==> src/rtl/jzjpcc_hazard_control.sv <==
// jzjpcc_hazard_control: EX/MEM/WB destination scoreboard driving forwarding, load-use stalls and branch squashing
module jzjpcc_hazard_control #(
  parameter int BRANCH_PENALTY = 2
) (
  input  logic       clock,
  input  logic       reset,
  input  logic       decode_valid,
  input  logic [4:0] decode_rs1Addr,
  input  logic [4:0] decode_rs2Addr,
  input  logic       decode_usesRs1,
  input  logic       decode_usesRs2,
  input  logic [4:0] decode_rdAddr,
  input  logic       decode_rdWriteEnable,
  input  logic       decode_rdSource,
  input  logic       branchTaken,
  output logic       stallFetch,
  output logic       stallDecode,
  output logic       flushDecode,
  output logic       bubbleExecute,
  output logic [1:0] forwardRs1,
  output logic [1:0] forwardRs2
);
  typedef struct packed {
    logic       valid;
    logic [4:0] rdAddr;
    logic       rdWriteEnable;
    logic       rdSource;
  } slot_t;
  typedef enum logic {IDLE, FLUSH} state_t;
  slot_t      exSlot, memSlot, wbSlot;
  logic [4:0] exRs1Addr, exRs2Addr;
  logic       exUsesRs1, exUsesRs2;
  state_t     state;
  logic [1:0] flushCnt;
  logic       branchStart, branchFlush, loadUse;
  function automatic logic writes(input slot_t s, input logic [4:0] r);
    return s.valid & s.rdWriteEnable & (s.rdAddr == r) & (r != 5'd0);
  endfunction
  // MEM only forwards ALU results; a MEM load can never feed EX because of the load-use bubble
  function automatic logic [1:0] fwd(input logic uses, input logic [4:0] r, input slot_t m, input slot_t w);
    return !uses ? 2'b00 : (writes(m, r) & ~m.rdSource) ? 2'b01 : writes(w, r) ? 2'b10 : 2'b00;
  endfunction
  always_comb begin
    branchStart   = (state == IDLE) & branchTaken & exSlot.valid;
    branchFlush   = branchStart | (state == FLUSH);
    loadUse       = decode_valid & exSlot.rdSource &
                    ((decode_usesRs1 & writes(exSlot, decode_rs1Addr)) |
                     (decode_usesRs2 & writes(exSlot, decode_rs2Addr)));
    bubbleExecute = reset & (branchFlush | loadUse);
    flushDecode   = reset & branchFlush;
    stallFetch    = reset & loadUse & ~branchFlush;
    stallDecode   = stallFetch;
    forwardRs1    = reset ? fwd(exUsesRs1, exRs1Addr, memSlot, wbSlot) : 2'b00;
    forwardRs2    = reset ? fwd(exUsesRs2, exRs2Addr, memSlot, wbSlot) : 2'b00;
  end
  always_ff @(posedge clock) begin
    if (!reset) begin
      exSlot    <= '0;
      memSlot   <= '0;
      wbSlot    <= '0;
      exRs1Addr <= '0;
      exRs2Addr <= '0;
      exUsesRs1 <= 1'b0;
      exUsesRs2 <= 1'b0;
      state     <= IDLE;
      flushCnt  <= 2'd0;
    end else begin
      wbSlot    <= memSlot;
      memSlot   <= exSlot;
      exSlot    <= '{decode_valid & ~bubbleExecute, decode_rdAddr, decode_rdWriteEnable, decode_rdSource};
      exRs1Addr <= decode_rs1Addr;
      exRs2Addr <= decode_rs2Addr;
      exUsesRs1 <= decode_usesRs1;
      exUsesRs2 <= decode_usesRs2;
      if (state == IDLE) begin
        if (branchStart && BRANCH_PENALTY > 1) begin
          state    <= FLUSH;
          flushCnt <= 2'(BRANCH_PENALTY - 1);
        end
      end else begin
        flushCnt <= flushCnt - 2'd1;
        state    <= (flushCnt == 2'd1) ? IDLE : FLUSH;
      end
    end
  end
endmodule

==> config.mk <==
export PLATFORM = asap7
export DESIGN_NAME = jzjpcc_hazard_control
export DESIGN_NICKNAME = d
export VERILOG_FILES = /design/src/rtl/jzjpcc_hazard_control.sv
export SDC_FILE = /design/constraint.sdc
export NUM_CORES = 1
export LEC_CHECK = 0
export ABC_CLOCK_PERIOD_IN_PS = 730
export BUFFER_PORTS_ARGS = -buffer_cell BUFx4_ASAP7_75t_R
export CAP_MARGIN = 20
export CELL_PAD_IN_SITES_DETAIL_PLACEMENT = 0
export CELL_PAD_IN_SITES_GLOBAL_PLACEMENT = 1
export CORE_MARGIN = 2
export CORE_UTILIZATION = 34
export CORNER = WC
export CTS_BUF_LIST = BUFx4_ASAP7_75t_R
export CTS_CLUSTER_SIZE = 24
export DETAILED_ROUTE_END_ITERATION = 6
export GPL_TIMING_DRIVEN = 0
export PLACE_DENSITY = 0.64
export SKIP_LAST_GASP = 1
export SLEW_MARGIN = 20
export SYNTH_ARGS = -nofsm -noshare
export SYNTH_HDL_FRONTEND = slang
export SYNTH_SLANG_ARGS = --single-unit
==> constraint.sdc <==
# times in ps, capacitances in fF
create_clock -name clock -period 730 [get_ports clock]
set_input_delay 109.5 -clock clock [delete_from_list [all_inputs] [get_ports clock]]
set_output_delay 109.5 -clock clock [all_outputs]
set_load 2 [all_outputs]
==> asap7_excerpts/config.mk <==
# From asap7/config.mk (excerpt)
# A value set with ?= is a default, which the design's own settings replace.
export DONT_USE_CELLS          = *x1p*_ASAP7* *xp*_ASAP7*
export DONT_USE_CELLS          += SDF* ICG*
export IO_PLACER_H             ?= M4
export IO_PLACER_V             ?= M5
export MIN_ROUTING_LAYER       ?= M2
export MIN_CLK_ROUTING_LAYER   ?= M4
export MAX_ROUTING_LAYER       ?= M7
==> asap7_excerpts/tech.lef <==
# From asap7/lef/asap7_tech_1x_201209.lef (excerpt)
LAYER M2
  TYPE ROUTING ;
  DIRECTION HORIZONTAL ;
  WIDTH 0.018 ;
  PITCH 0.045 0.036 ;
END M2
LAYER M3
  TYPE ROUTING ;
  DIRECTION VERTICAL ;
  PITCH 0.036 ;
  WIDTH 0.018 ;
END M3
LAYER M4
  TYPE ROUTING ;
  DIRECTION HORIZONTAL ;
  PITCH 0.048 ;
  WIDTH 0.024 ;
END M4
LAYER M5
  TYPE ROUTING ;
  DIRECTION VERTICAL ;
  PITCH 0.048 ;
  WIDTH 0.024 ;
END M5
LAYER M6
  TYPE ROUTING ;
  DIRECTION HORIZONTAL ;
  PITCH 0.064 ;
  WIDTH 0.032 ;
END M6
LAYER M7
  TYPE ROUTING ;
  DIRECTION VERTICAL ;
  PITCH 0.064 ;
  WIDTH 0.032 ;
  TYPE ROUTING ;
  DIRECTION VERTICAL ;
END M7
# From asap7/lef/asap7sc7p5t_28_R_1x_220121a.lef (excerpt)
SITE asap7sc7p5t
  CLASS CORE ;
  SIZE 0.054 BY 0.270 ;
END asap7sc7p5t
==> asap7_excerpts/setRC.tcl <==
# From asap7/setRC.tcl (excerpt)
# Resistance in kohm and capacitance in fF, per um of wire. Final timing uses extracted values instead.
set_layer_rc -layer M2 -resistance 4.62311E-02 -capacitance 1.84542E-01
set_layer_rc -layer M3 -resistance 3.63251E-02 -capacitance 1.53955E-01
set_layer_rc -layer M4 -resistance 2.03083E-02 -capacitance 1.89434E-01
set_layer_rc -layer M5 -resistance 1.93005E-02 -capacitance 1.71593E-01
set_layer_rc -layer M6 -resistance 1.18619E-02 -capacitance 1.76146E-01
set_layer_rc -layer M7 -resistance 1.25311E-02 -capacitance 1.47030E-01
set_wire_rc -signal -resistance 3.23151E-02 -capacitance 1.73323E-01
set_wire_rc -clock -resistance 5.13971E-02 -capacitance 1.44549E-01
==> asap7_excerpts/cells.lib <==
/* Parts of the Liberty data used for synthesis and timing (excerpt, values as in the source). It
   holds, for a selection of cell families, the type with the most total area after synthesis of the
   first run. It also covers part of the worst setup path after layout of the first run. Some of
   that path's arcs have their delay table, in full. Where several tables fit an arc's edges, the
   slowest sets its delay; tables that set no delay on this path are left out. All files have the
   units and conditions of the first. Everything else is left out. */
/* asap7/lib/NLDM/asap7sc7p5t_INVBUF_RVT_SS_nldm_220122.lib.gz */
library (asap7sc7p5t_INVBUF_RVT_SS_nldm_211120) {
  delay_model : table_lookup;
  capacitive_load_unit (1,ff);
  leakage_power_unit : "1pW";
  time_unit : "1ps";
  voltage_unit : "1V";
  input_threshold_pct_fall : 50;
  input_threshold_pct_rise : 50;
  nom_temperature : 100;
  nom_voltage : 0.63;
  output_threshold_pct_fall : 50;
  output_threshold_pct_rise : 50;
  slew_lower_threshold_pct_fall : 10;
  slew_lower_threshold_pct_rise : 10;
  slew_upper_threshold_pct_fall : 90;
  slew_upper_threshold_pct_rise : 90;
  operating_conditions (PVT_0P63V_100C) {
    process : 1;
    temperature : 100;
    voltage : 0.63;
  }
  lu_table_template (delay_template_7x7_x1) {
    variable_1 : input_net_transition;
    variable_2 : total_output_net_capacitance;
  }
  cell (BUFx2_ASAP7_75t_R) {
    area : 0.0729;
    pin (Y) {
      direction : output;
      function : "A";
      max_capacitance : 92.16;
      timing () {
        related_pin : "A";
        timing_sense : positive_unate;
        timing_type : combinational;
        cell_rise (delay_template_7x7_x1) {
          index_1 ("5, 10, 20, 40, 80, 160, 320");
          index_2 ("1.44, 2.88, 5.76, 11.52, 23.04, 46.08, 92.16");
          values ( \
            "24.4071, 29.7048, 39.3654, 58.0474, 95.0163, 168.819, 316.285", \
            "26.3042, 31.6256, 41.1868, 59.9505, 96.839, 170.67, 318.201", \
            "29.897, 35.1704, 44.8399, 63.53, 100.531, 174.337, 321.807", \
            "36.702, 41.9959, 51.6744, 70.2806, 107.291, 181.112, 328.579", \
            "46.8935, 52.3365, 62.1418, 80.8792, 117.768, 191.583, 339.081", \
            "60.9308, 66.7068, 76.5867, 95.437, 132.318, 205.994, 353.48", \
            "79.8397, 86.3696, 96.8407, 115.442, 152.355, 226.391, 373.977" \
          );
        }
      }
    }
    pin (A) {
      direction : input;
      capacitance : 0.5065;
      rise_capacitance : 0.5065;
      fall_capacitance : 0.506375;
    }
  }
}
/* asap7/lib/NLDM/asap7sc7p5t_OA_RVT_SS_nldm_211120.lib.gz */
library (asap7sc7p5t_OA_RVT_SS_nldm_211120) {
  lu_table_template (delay_template_7x7_x1) {
    variable_1 : input_net_transition;
    variable_2 : total_output_net_capacitance;
  }
  cell (OA21x2_ASAP7_75t_R) {
    area : 0.10206;
    pin (Y) {
      direction : output;
      function : "(A1 * B) + (A2 * B)";
      max_capacitance : 92.16;
      timing () {
        related_pin : "B";
        timing_sense : positive_unate;
        timing_type : combinational;
        when : "(A1 * !A2)";
        cell_rise (delay_template_7x7_x1) {
          index_1 ("5, 10, 20, 40, 80, 160, 320");
          index_2 ("1.44, 2.88, 5.76, 11.52, 23.04, 46.08, 92.16");
          values ( \
            "31.3748, 37.1879, 47.3201, 66.2706, 103.404, 177.302, 324.842", \
            "32.7354, 38.5181, 48.6489, 67.6206, 104.745, 178.646, 326.18", \
            "35.238, 41.0318, 51.1656, 70.1338, 107.277, 181.18, 328.713", \
            "40.1875, 45.9779, 56.11, 75.0625, 112.223, 186.125, 333.661", \
            "48.4416, 54.4008, 64.7197, 83.7389, 120.904, 194.813, 342.381", \
            "60.4605, 66.692, 77.1917, 96.3661, 133.995, 207.638, 355.171", \
            "77.876, 84.6309, 95.6108, 115.022, 152.373, 226.569, 374.313" \
          );
        }
      }
    }
    pin (A1) {
      direction : input;
      capacitance : 0.513005;
      rise_capacitance : 0.508331;
      fall_capacitance : 0.513005;
    }
    pin (A2) {
      direction : input;
      capacitance : 0.542924;
      rise_capacitance : 0.542924;
      fall_capacitance : 0.542145;
    }
    pin (B) {
      direction : input;
      capacitance : 0.531608;
      rise_capacitance : 0.531608;
      fall_capacitance : 0.525547;
    }
  }
}
/* asap7/lib/NLDM/asap7sc7p5t_SEQ_RVT_SS_nldm_220123.lib */
library (asap7sc7p5t_SEQ_RVT_SS_nldm_220123) {
  cell (DFFHQNx1_ASAP7_75t_R) {
    area : 0.2916;
    leakage_power () {
      value : 3148.24;
    }
    pin (QN) {
      direction : output;
      function : "IQN";
      max_capacitance : 46.08;
    }
    pin (CLK) {
      direction : input;
      capacitance : 0.446638;
      rise_capacitance : 0.446567;
      fall_capacitance : 0.446638;
    }
    pin (D) {
      direction : input;
      capacitance : 0.524726;
      rise_capacitance : 0.524726;
      fall_capacitance : 0.518657;
    }
    ff (IQN,IQNN) {
      clocked_on : "CLK";
      next_state : "!D";
    }
  }
}
/* asap7/lib/NLDM/asap7sc7p5t_SIMPLE_RVT_SS_nldm_211120.lib.gz */
library (asap7sc7p5t_SIMPLE_RVT_SS_nldm_211120) {
  cell (AND2x2_ASAP7_75t_R) {
    area : 0.08748;
    leakage_power () {
      value : 2258.46;
    }
    pin (Y) {
      direction : output;
      function : "(A * B)";
      max_capacitance : 92.16;
    }
    pin (A) {
      direction : input;
      capacitance : 0.447496;
      rise_capacitance : 0.447496;
      fall_capacitance : 0.437154;
    }
    pin (B) {
      direction : input;
      capacitance : 0.490388;
      rise_capacitance : 0.489888;
      fall_capacitance : 0.490388;
    }
  }
  cell (NOR2x1_ASAP7_75t_R) {
    area : 0.08748;
    leakage_power () {
      value : 1352.53;
    }
    pin (Y) {
      direction : output;
      function : "(!A * !B)";
      max_capacitance : 46.08;
    }
    pin (A) {
      direction : input;
      capacitance : 0.940205;
      rise_capacitance : 0.913092;
      fall_capacitance : 0.940205;
    }
    pin (B) {
      direction : input;
      capacitance : 0.955654;
      rise_capacitance : 0.955654;
      fall_capacitance : 0.953931;
    }
  }
  cell (XOR2x2_ASAP7_75t_R) {
    area : 0.16038;
    leakage_power () {
      value : 3291.53;
    }
    pin (Y) {
      direction : output;
      function : "(A * !B) + (!A * B)";
      max_capacitance : 92.16;
    }
    pin (A) {
      direction : input;
      capacitance : 0.847255;
      rise_capacitance : 0.783507;
      fall_capacitance : 0.847255;
    }
    pin (B) {
      direction : input;
      capacitance : 0.901156;
      rise_capacitance : 0.901156;
      fall_capacitance : 0.893152;
    }
  }
}
Cells and area after synthesis of the first run, for the excerpt's cell types --
Cells by type:
- DFFHQNx1 | count 38, area of all instances 11.081 µm²
- XOR2x2 | count 16, area of all instances 2.566 µm²
- AND2x2 | count 26, area of all instances 2.274 µm²
- NOR2x1 | count 14, area of all instances 1.225 µm²
- BUFx2 | count 6, area of all instances 0.437 µm²
- OA21x2 | count 2, area of all instances 0.204 µm²
- types not in the excerpt (17) | count 60, area of all instances 6.211 µm²
- all cells | count 162, area of all instances 23.999 µm²

Slew, load and delay along the final worst setup path of the first run --
Loads are pin plus wire capacitance. Wire resistance can move a delay away from a plain table lookup.
Launch: path type register to output, clock arrival at the launching flip-flop 79.1 ps
Arc by arc:
- DFFHQNx1 | timing arc CLK->QN, edges rise->fall, wire delay to the input 0.0 ps, input transition 33.3 ps, output load 3.12 fF, arc delay 101.8 ps, output arrival 180.9 ps
- XOR2x2 | timing arc A->Y, edges fall->rise, wire delay to the input 0.2 ps, input transition 57.7 ps, output load 0.62 fF, arc delay 59.2 ps, output arrival 240.3 ps
- OA21x2 | timing arc B->Y, edges rise->rise, wire delay to the input 0.1 ps, input transition 14.8 ps, output load 0.58 fF, arc delay 30.5 ps, output arrival 270.8 ps
- AND4x1 | timing arc D->Y, edges rise->rise, wire delay to the input 0.0 ps, input transition 15.5 ps, output load 0.52 fF, arc delay 43.8 ps, output arrival 314.6 ps
- AO32x1 | timing arc B1->Y, edges rise->rise, wire delay to the input 0.1 ps, input transition 19.9 ps, output load 2.47 fF, arc delay 51.1 ps, output arrival 365.8 ps
- AND2x2 | timing arc B->Y, edges rise->rise, wire delay to the input 0.4 ps, input transition 45.6 ps, output load 1.12 fF, arc delay 39.2 ps, output arrival 405.4 ps
- BUFx2 | timing arc A->Y, edges rise->rise, wire delay to the input 0.1 ps, input transition 16.8 ps, output load 0.64 fF, arc delay 25.8 ps, output arrival 431.2 ps
- BUFx4 | timing arc A->Y, edges rise->rise, wire delay to the input 0.1 ps, input transition 11.1 ps, output load 2.20 fF, arc delay 34.2 ps, output arrival 465.5 ps
At the end point: data arrival time 465.7 ps, required time 620.5 ps, slack 154.8 ps

==> impl_metrics.py, run 1 <==
metrics = {
    "outcome": {
        "status": "completed",
    },
    "power_and_ir_drop": {
        "powerDensity_nw_per_um2": 3183,
        "ir_worst_vdd_mv": 0.8145,
        "p_leak_uw": 0.3542,
    },
    "floorplanning": {
        "die_w_um": 12.40,
        "rows": 30,
        "die_h_um": 12.40,
        "dieArea_sq_um": 153.8,
        "start_util_pct": 35.63,
        "pin_count": 31,
        "design.core.area_sq_um": 67.36,
    },
    "final_layout": {
        "finish.utilization_pct": 43.81,
        "fin_area_sq_um": 29.51,
        "diodes": 0,
        "final_layout_size_suffix_gt1_share_pct": 52.00,
        "fin_nets": 222,
        "fillCellCount": 318,
        "areaGrowthSynthToFinish_pct": 22.96,
    },
    "synth": {
        "synth_common_cells": "DFFHQNx1, AND2x2, XOR2x2, NOR2x1, XNOR2x2",
        "yosys.area.top_type_share_pct": 46.17,
        "synth_fa_ha_area_share_pct": 0,
        "synth.cell_area_sq_um": 24.00,
        "ys_warn_count": 1,
        "avgSynthCellArea_sq_um": 0.1481,
        "yosysMostFrequentCell": "DFFHQNx1",
        "synth-seq-cells": 38,
        "syn_nets": 185,
        "synth_area_leader_cell": "DFFHQNx1",
        "synth_comb_area_leader": "simple AND/OR/NAND/NOR gates",
        "synth_cell_type_count": 23,
        "synthSimpleGateAreaFrac_pct": 26.79,
        "synth-xor-area-share_pct": 19.38,
        "synth_compound_area_share_pct": 3.767,
        "ys.flop_type": "DFFHQNx1",
        "netlist_instances": 162,
        "synth-seq-area-share_pct": 46.17,
        "synthArstFlopShare_pct": 0,
        "synth_area_leaders": "DFFHQNx1, XOR2x2, AND2x2",
    },
    "critical_path": {
        "worstPathCellList": "XOR2x2, OA21x2, AND4x1, AO32x1, AND2x2, BUFx2, BUFx4",
        "startpoint_type": "register",
        "arrival_ps": 466,
        "cp.buffers_inverters": 2,
        "crit_start": "exSlot[6]$_SDFF_PN0_",
        "end_kind": "primary output",
        "max_stage_delay_ps": 102,
        "cpMaxStageDelayCell": "DFFHQNx1",
        "crit_family": "flip-flops",
        "r2r_start": "exSlot[6]$_SDFF_PN0_",
        "path_max_fanout": 4,
        "crit_required_ps": 621,
        "worstSetupPathType": "register to primary output",
    },
    "clocking": {
        "cts_buffers": 5,
        "hold_buffers": 0,
        "cts_buffer_depth": 2,
        "cts_root_buf": "BUFx4",
        "path_clk_slew_ps": 33,
        "h-tree-depth": 2,
        "cts_tree": "built",
        "post_cts_resized": 0,
        "clk_latency_ps": 79,
        "cts_num_sinks": 38,
        "cts_setup_buffers": 0,
    },
    "timing": {
        "drv_slew": 0,
        "worst_slew_pin_slew_ps": 90.58,
        "post-route-period-util_pct": 78.80,
        "min_period_ps": 575.2,
        "fin_skew_ps": 4.198,
        "relSlewSlack_pct": 71.69,
        "setup_tns_ps": 0,
        "setup_viol": 0,
        "rsz0062_at_grt": "no",
        "fmax_mhz": 1738,
        "finalHoldViolCount": 0,
    },
    "run": {
        "cap_violations": 0,
    },
    "placement": {
        "io_buffers": 30,
        "hpwl_um": 368.5,
        "gp_congestion": 0.5356,
        "dpl_cell_area_sq_um": 28.81,
    },
    "grt": {
        "overflow": 0,
        "grt_max_degree": 13,
        "grt.total_usage_pct": 3.623,
        "grt_pass1_vias": 1409,
        "grt_pass1_wl_um": 695,
    },
    "detailed_routing": {
        "ant_nets": 0,
        "first_pass_iters": 2,
        "wl_per_cell_um": 1.677,
        "drc_errors": 0,
        "vias": 1375,
        "first_iter_violations": 33,
        "via_per_inst": 5.288,
        "wl_um": 436,
    },
    "min_path": {
        "hp-start": "decode_rdAddr[4]",
        "hold_path_class": "input pin to register",
    },
}
==> sequential cells by signal, summed over array words and instances, names as in the netlist <==
| register | flops |
|---|---|
| exSlot | 8 |
| flushCnt | 2 |
| wbSlot | 7 |
| exRs1Addr | 5 |
| exUsesRs1 | 1 |
| state | 1 |
| exUsesRs2 | 1 |
| exRs2Addr | 5 |
| memSlot | 8 |
==> metrics by stage <==
stage | power (uW) | hold slack (ps) | std cells | worst slack, ps
floorplan | 65.03 | 81.89 | 162 | 272.4
finish | 93.93 | 68.39 | 260 | 154.8
detailed placement | 69.60 | 86.06 | 252 | 200.5
CTS | 94.57 | 66.96 | 260 | 150.4
global placement | 69.36 | 85.93 | 252 | 201.6
global route | 96.67 | 63.85 | 260 | 138.9
==> routing by layer <==
layer | routed length [um] | vias up | global-route usage (%) | share of wire, %
M7 | 0 | - | 0 | 0
M6 | 0 | 0 | 0 | 0
M5 | 32 | 0 | 1.743 | 7.3
M4 | 30 | 20 | 1.962 | 6.9
M3 | 193 | 59 | 6.788 | 44
M2 | 180 | 701 | 7.361 | 41
M1 | - | 595 | - | -
==> report_power, final <==
| part | internal (uW) | switching, uW |
|---|---|---|
| registers | 50.3 | 2.44 |
| logic | 9.87 | 4.79 |
| clock network | 10.7 | 15.5 |
==> worst reg2reg max path: cells and delay by family, from the launching register on <==
family	cells	stage delay, ps
DFF	1	102
AOI/OAI and AO/OA	2	82
and+or+nand+nor	2	69
xor gates and xnor gates	1	59
==> final timing paths <==
path                                               to  slack, ps  depth (start not counted)
worst max-delay path                       stallFetch        155                          7
worst min register to register  memSlot[1]$_SDFF_PN0_         86                          1
worst max register to register   exSlot[7]$_SDFF_PN0_        414                          5
worst min-delay path             exSlot[6]$_SDFF_PN0_         68                          2
==> cell type report <==
| class | instances | area (sq um) | area share, % |
|---|---|---|---|
| clock buffer | 5 | 0.5103 | 1.729 |
| buffer | 6 | 0.4374 | 1.482 |
| multi-input combinational | 107 | 11.98 | 40.61 |
| clock inverter | 3 | 0.1895 | 0.6423 |
| inverter | 11 | 0.4957 | 1.680 |
| sequential | 38 | 11.08 | 37.55 |
| timing repair buffer | 30 | 3.062 | 10.38 |
| tap | 60 | 1.750 | 5.929 |
==> logic make-up (layout without fill, tap and decap cells) <==
group | Yosys count | after routing
compound gates | 8 | 8
buf+inv | 17 | 55
xor+xnor | 29 | 29
flops | 38 | 38
simple gates | 70 | 70
==> cell usage in the layout, fill, tap and decap left out, drive strengths merged <==
| cell type | netlist | layout |
|---|---|---|
| AND2 | 26 | 26 |
| AND3 | 8 | 8 |
| AND4 | 9 | 9 |
| AND5 | 1 | 1 |
| AO21 | 1 | 1 |
| AO32 | 1 | 1 |
| BUF | 6 | 41 |
| DFFHQN | 38 | 38 |
| INV | 11 | 14 |
| NAND2 | 4 | 4 |
| NOR2 | 14 | 14 |
| NOR3 | 1 | 1 |
| OA21 | 2 | 2 |
| OA211 | 1 | 1 |
| OAI21 | 2 | 2 |
| OAI22 | 1 | 1 |
| OR2 | 1 | 1 |
| OR3 | 2 | 2 |
| OR4 | 3 | 3 |
| OR5 | 1 | 1 |
| XNOR2 | 13 | 13 |
| XOR2 | 16 | 16 |
No activity file was read; power rests on OpenSTA's default activity.
==> run 2, diff against run 1 <==
Settings changed: ABC_AREA set to 1, ABC_CLOCK_PERIOD_IN_PS 730 to 520, PLACE_DENSITY 0.64 to 0.66.
Clock period 730 ps to 520 ps, I/O delays scaled along.
==> impl_metrics.py, run 2 <==
metrics = {
    "synth": {
        "ys.flop_type": "DFFHQNx1",
        "syn_nets": 209,
        "synth_area_leaders": "DFFHQNx1, XNOR2x2, AND2x2",
        "ys_warn_count": 1,
        "netlist_instances": 186,
        "avgSynthCellArea_sq_um": 0.1431,
        "synth.cell_area_sq_um": 26.61,
        "synth_common_cells": "DFFHQNx1, AND2x2, NOR2x1, INVx1, NAND2x1",
        "synth-seq-cells": 38,
        "synth-seq-area-share_pct": 41.64,
        "yosys.area.top_type_share_pct": 41.64,
        "synth_cell_type_count": 28,
        "synthArstFlopShare_pct": 0,
        "synth_area_leader_cell": "DFFHQNx1",
        "yosysMostFrequentCell": "DFFHQNx1",
    },
    "min_path": {
        "hp-start": "reset",
        "hold_path_class": "input pin to register",
    },
    "grt": {
        "grt_max_degree": 12,
        "grt_pass1_vias": 1511,
        "grt_pass1_wl_um": 711,
        "overflow": 0,
        "grt.total_usage_pct": 3.427,
    },
    "timing": {
        "drv_slew": 0,
        "fin_ws_ps": 23.88,
        "fin_skew_ps": 4.118,
        "post-route-period-util_pct": 95.41,
        "whs_ps": 33.35,
        "setup_viol": 0,
        "worst_slew_pin_slew_ps": 91.34,
        "fmax_mhz": 2016,
        "setup_tns_ps": 0,
        "rsz0062_at_grt": "no",
        "min_period_ps": 496.1,
        "finalHoldViolCount": 0,
        "relSlewSlack_pct": 71.46,
    },
    "detailed_routing": {
        "drc_errors": 0,
        "vias": 1464,
        "wl_per_cell_um": 1.488,
        "first_iter_violations": 59,
        "ant_nets": 0,
        "wl_um": 439,
        "via_per_inst": 4.963,
        "first_pass_iters": 3,
    },
    "final_layout": {
        "fillCellCount": 397,
        "fin_nets": 254,
        "diodes": 0,
        "largestRegisters": "exSlot: 8 flops, memSlot: 8 flops, wbSlot: 7 flops",
        "multi_input_area_sq_um": 14.08,
        "regArea_sq_um": 11.08,
        "layout_commonest_cell": "DFFHQNx1",
        "areaGrowthSynthToFinish_pct": 23.29,
        "final_cell_mix": "DFFHQNx1, BUFx4, AND2x2",
        "final_layout_size_suffix_gt1_share_pct": 50.22,
    },
    "clocking": {
        "path_clk_slew_ps": 33,
        "hold_buffers": 0,
        "post_cts_resized": 0,
        "h-tree-depth": 2,
        "cts_tree": "built",
        "cts_buffer_depth": 2,
        "cts_buffers": 5,
        "cts_num_sinks": 38,
        "clk_latency_ps": 79,
        "cts_root_buf": "BUFx4",
    },
    "critical_path": {
        "crit_required_ps": 442,
        "startpoint_type": "register",
        "worstSetupPathType": "register to primary output",
        "end_kind": "primary output",
        "arrival_ps": 418,
        "r2r_start": "exSlot[4]$_SDFF_PN0_",
        "crit_start": "exSlot[6]$_SDFF_PN0_",
        "path_max_fanout": 3,
    },
    "power_and_ir_drop": {
        "powerDensity_nw_per_um2": 4087,
        "p_leak_uw": 0.3869,
        "ir_worst_vdd_mv": 1.027,
    },
    "floorplanning": {
        "pin_count": 31,
        "design.core.area_sq_um": 75.58,
        "dieArea_sq_um": 165.0,
        "rows": 32,
        "start_util_pct": 35.20,
        "die_h_um": 12.85,
        "die_w_um": 12.85,
    },
    "placement": {
        "hpwl_um": 378.3,
        "preCtsSetupSlack_ps": 77.41,
        "gp_congestion": 0.5239,
        "io_buffers": 29,
    },
    "outcome": {
        "status": "completed",
    },
    "run": {
        "cap_violations": 0,
    },
}
run 2: changes by cell type after synthesis, moves of 3 or more:
cell     before  now
OR4x1         3    0
XOR2x2       16   11
NOR2x1       14   22
INVx1        10   14
NOR2x2        0    3
NAND2x1       4   14
AND2x2       26   23
AND4x1        9    4
run 2: metrics by stage:
step | power [uW] | instance area (sq um) | util, % | instances
after global routing | 138.3 | 32.81 | 43.40 | 295
final | 134.1 | 32.81 | 43.40 | 295
after global placement | 100.4 | 31.43 | 41.59 | 279
after detailed placement | 100.4 | 31.43 | 41.59 | 279
after CTS | 135.3 | 32.73 | 43.31 | 294
after floorplan | 94.08 | 26.61 | - | 186
run 2: where the power goes:
group / leakage [uW] / internal, uW / switching [uW]
clock network: 0.00967 / 14.4 / 20.8
logic: 0.272 / 15.1 / 9.54
registers: 0.105 / 70.6 / 3.20
total: 0.387 / 100 / 33.6
run 2: kinds of logic (layout without fill, tap and decap cells):
family | Yosys count | count (layout) | synth area share, %
XOR/XNOR | 25 | 25 | 15.12
AO/OA/AOI/OAI | 14 | 14 | 6.301
buffers and inverters | 23 | 68 | 5.425
AND/OR/NAND/NOR | 86 | 86 | 31.51
flip-flops | 38 | 38 | 41.64
run 2: final timing paths:
check                                       endpoint  slack [ps]  cells after the start
worst min register to register  wbSlot[1]$_SDFF_PN0_          78                      1
worst min-delay path            wbSlot[1]$_SDFF_PN0_          33                      3
worst max-delay path                   bubbleExecute          24                      7
worst max register to register  exSlot[7]$_SDFF_PN0_         192                      7
run 2: area by class of cell:
type | count | area share, %
multi-input combinational | 125 | 42.93
sequential | 38 | 33.78
timing repair buffer | 39 | 11.51
tap | 64 | 5.689
inverter | 16 | 2.400
buffer | 6 | 1.778
clock buffer | 5 | 1.556
clock inverter | 2 | 0.3556
run 2: critical path: stages (launching register included):
cell      delay (ps)
DFFHQNx1         103
BUFx3             43
XNOR2x2           48
NOR2x2            16
NAND3x1           26
AOI21x1           23
OR2x2             38
BUFx4             41
run 2: metal layers:
layer	track usage (%)	vias up	wire length, um
M3	6.530	42	199
M4	1.731	23	31
M5	1.921	0	34
M2	6.664	734	174
M6	0	0	0
M7	0	-	0
M1	-	665	-
run 2: repair_timing:
action                     in CTS  in global routing
setup buffers                   9                  1
setup endpoints to repair       2                  1
pin swaps                       3                  3
==> run 3, diff against run 2 <==
Settings changed: ABC_AREA 1 to unset.
==> impl_metrics.py, run 3 (synthesized netlist as in run 1, its figures left out) <==
metrics = {
    "timing": {
        "drv_slew": 0,
        "finalHoldViolCount": 0,
        "relSlewSlack_pct": 71.64,
        "fmax_mhz": 1955,
        "post-route-period-util_pct": 98.38,
        "fin_skew_ps": 3.802,
        "min_period_ps": 511.6,
        "fin_ws_ps": 8.414,
        "worst_slew_pin_slew_ps": 90.76,
        "setup_viol": 0,
        "rsz0062_at_grt": "yes",
        "whs_ps": 39.39,
    },
    "critical_path": {
        "path_max_fanout": 4,
        "crit_required_ps": 442,
        "worstSetupPathType": "register to primary output",
        "end_kind": "primary output",
        "worstPathCellList": "XOR2x2, OA21x2, AND4x1, AO32x1, AND2x2, BUFx3, BUFx6f",
        "r2r_cells": 7,
        "reg2reg_to": "exSlot[7]$_SDFF_PN0_",
        "cpMaxStageDelayCell": "DFFHQNx1",
        "max_stage_delay_ps": 98,
        "rrSetupSlack_ps": 166,
        "startpoint_type": "register",
        "arrival_ps": 434,
        "r2r_start": "exSlot[3]$_SDFF_PN0_",
    },
    "clocking": {
        "clk_latency_ps": 78,
        "h-tree-depth": 2,
        "path_clk_slew_ps": 31,
        "cts_buffers": 5,
        "hold_buffers": 0,
        "cts_buffer_depth": 2,
        "cts_tree": "built",
        "cts_root_buf": "BUFx4",
        "cts_num_sinks": 38,
    },
    "grt": {
        "grt_max_degree": 12,
        "grt.total_usage_pct": 3.563,
        "overflow": 0,
        "grt_pass1_vias": 1415,
        "grt_pass1_wl_um": 695,
    },
    "detailed_routing": {
        "first_iter_violations": 27,
        "wl_per_cell_um": 1.625,
        "via_per_inst": 5.292,
        "ant_nets": 0,
        "first_pass_iters": 2,
        "vias": 1397,
        "wl_um": 429,
        "drc_errors": 0,
    },
    "final_layout": {
        "fillCellCount": 337,
        "largestRegisters": "exSlot: 8 flops, memSlot: 8 flops, wbSlot: 7 flops",
        "diodes": 0,
        "final_cell_mix": "DFFHQNx1, BUFx4, AND2x2",
        "final_layout_size_suffix_gt1_share_pct": 52.94,
        "layout_commonest_cell": "DFFHQNx1",
        "fin_area_sq_um": 29.92,
        "fin_nets": 227,
        "areaGrowthSynthToFinish_pct": 24.66,
    },
    "power_and_ir_drop": {
        "p_comb_share_pct": 16.4,
        "seq_power_share_pct": 57.0,
        "switching_power_uw": 30.46,
        "p_leak_uw": 0.3676,
        "pwr-share-clk_pct": 26.6,
        "powerDensity_nw_per_um2": 4346,
        "p_sw_share_pct": 23.43,
        "ir_worst_vdd_mv": 1.188,
        "p_int_uw": 99.19,
    },
    "floorplanning": {
        "die_h_um": 12.40,
        "start_util_pct": 35.63,
        "design.core.area_sq_um": 67.36,
        "die_w_um": 12.40,
        "pin_count": 31,
        "dieArea_sq_um": 153.8,
        "rows": 30,
    },
    "placement": {
        "io_buffers": 30,
        "dpl_cell_area_sq_um": 28.81,
        "gp_congestion": 0.5394,
        "preCtsSetupSlack_ps": 50.56,
        "hpwl_um": 363.6,
    },
    "outcome": {
        "status": "completed",
    },
    "run": {
        "cap_violations": 0,
    },
    "min_path": {
        "hold_depth": 2,
        "hp-start": "decode_rdSource",
        "hold_path_end": "exSlot[0]$_SDFF_PN0_",
        "hold_path_class": "input pin to register",
    },
}
-- run 3: power groups by stage --
stage	registers, uW	logic, uW	clock network (uW)
2_1_floorplan	76.0	15.2	0
3_3_place_gp	76.5	20.7	0
3_5_place_dp	76.6	20.9	0
4_1_cts	74.2	21.1	35.4
5_1_grt	74.3	22.2	37.5
6_report	74.1	21.4	34.6
-- run 3: worst max-delay path by stage --
stage               slack, ps            startpoint  cells after the start    endpoint
floorplan                 100  exSlot[6]$_SDFF_PN0_                      6  stallFetch
global placement           54     decode_rs1Addr[4]                      8  stallFetch
detailed placement         51     decode_rs1Addr[4]                      8  stallFetch
CTS                        -2  exSlot[6]$_SDFF_PN0_                      7  stallFetch
global route               -8  exSlot[6]$_SDFF_PN0_                      7  stallFetch
finish                      8  exSlot[6]$_SDFF_PN0_                      7  stallFetch
-- run 3: final cells by class --
class | count | area [sq um] | area share (%)
Sequential cell | 38 | 11.08 | 37.04
Inverter | 11 | 0.4957 | 1.657
Timing Repair Buffer | 35 | 3.528 | 11.79
Buffer | 6 | 0.4520 | 1.511
Clock inverter | 2 | 0.1166 | 0.3899
Clock buffer | 5 | 0.5103 | 1.706
Tap cell | 60 | 1.750 | 5.848
Multi-Input combinational cell | 107 | 11.98 | 40.06
-- run 3: worst max-delay path: cells and delay by family (launching register included) --
family,cells,cell delay [ps]
flops,1,98
simple gates,2,76
compound gates,2,75
xor+xnor,1,59
buf+inv,2,48
-- run 3: stage by stage --
| step | TNS, ps | util [%] | total power (uW) | instances |
|---|---|---|---|---|
| 3_5_place_dp | 0 | 42.77 | 97.53 | 252 |
| 4_1_cts | -2.479 | 44.09 | 130.7 | 262 |
| 5_1_grt | -12.90 | 44.42 | 134.1 | 264 |
| 6_report | 0 | 44.42 | 130.0 | 264 |
| 2_1_floorplan | 0 | - | 91.19 | 162 |
| 3_3_place_gp | 0 | 42.77 | 97.18 | 252 |
-- run 3: per-layer routing --
layer | track usage [%] | wire (um) | vias to the layer above
M7 | 0 | 0 | -
M6 | 0 | 0 | 0
M5 | 1.341 | 20 | 0
M4 | 2.250 | 42 | 16
M3 | 6.628 | 193 | 61
M2 | 7.326 | 173 | 716
M1 | - | - | 604
-- run 3: repair_timing --
action / 4_1_cts / 5_1_grt
setup buffers: 3 / 2
pin swaps: 3 / 4
gates resized for setup: 2 / 3
setup endpoints to repair: 2 / 2
cloned: 0 / 0
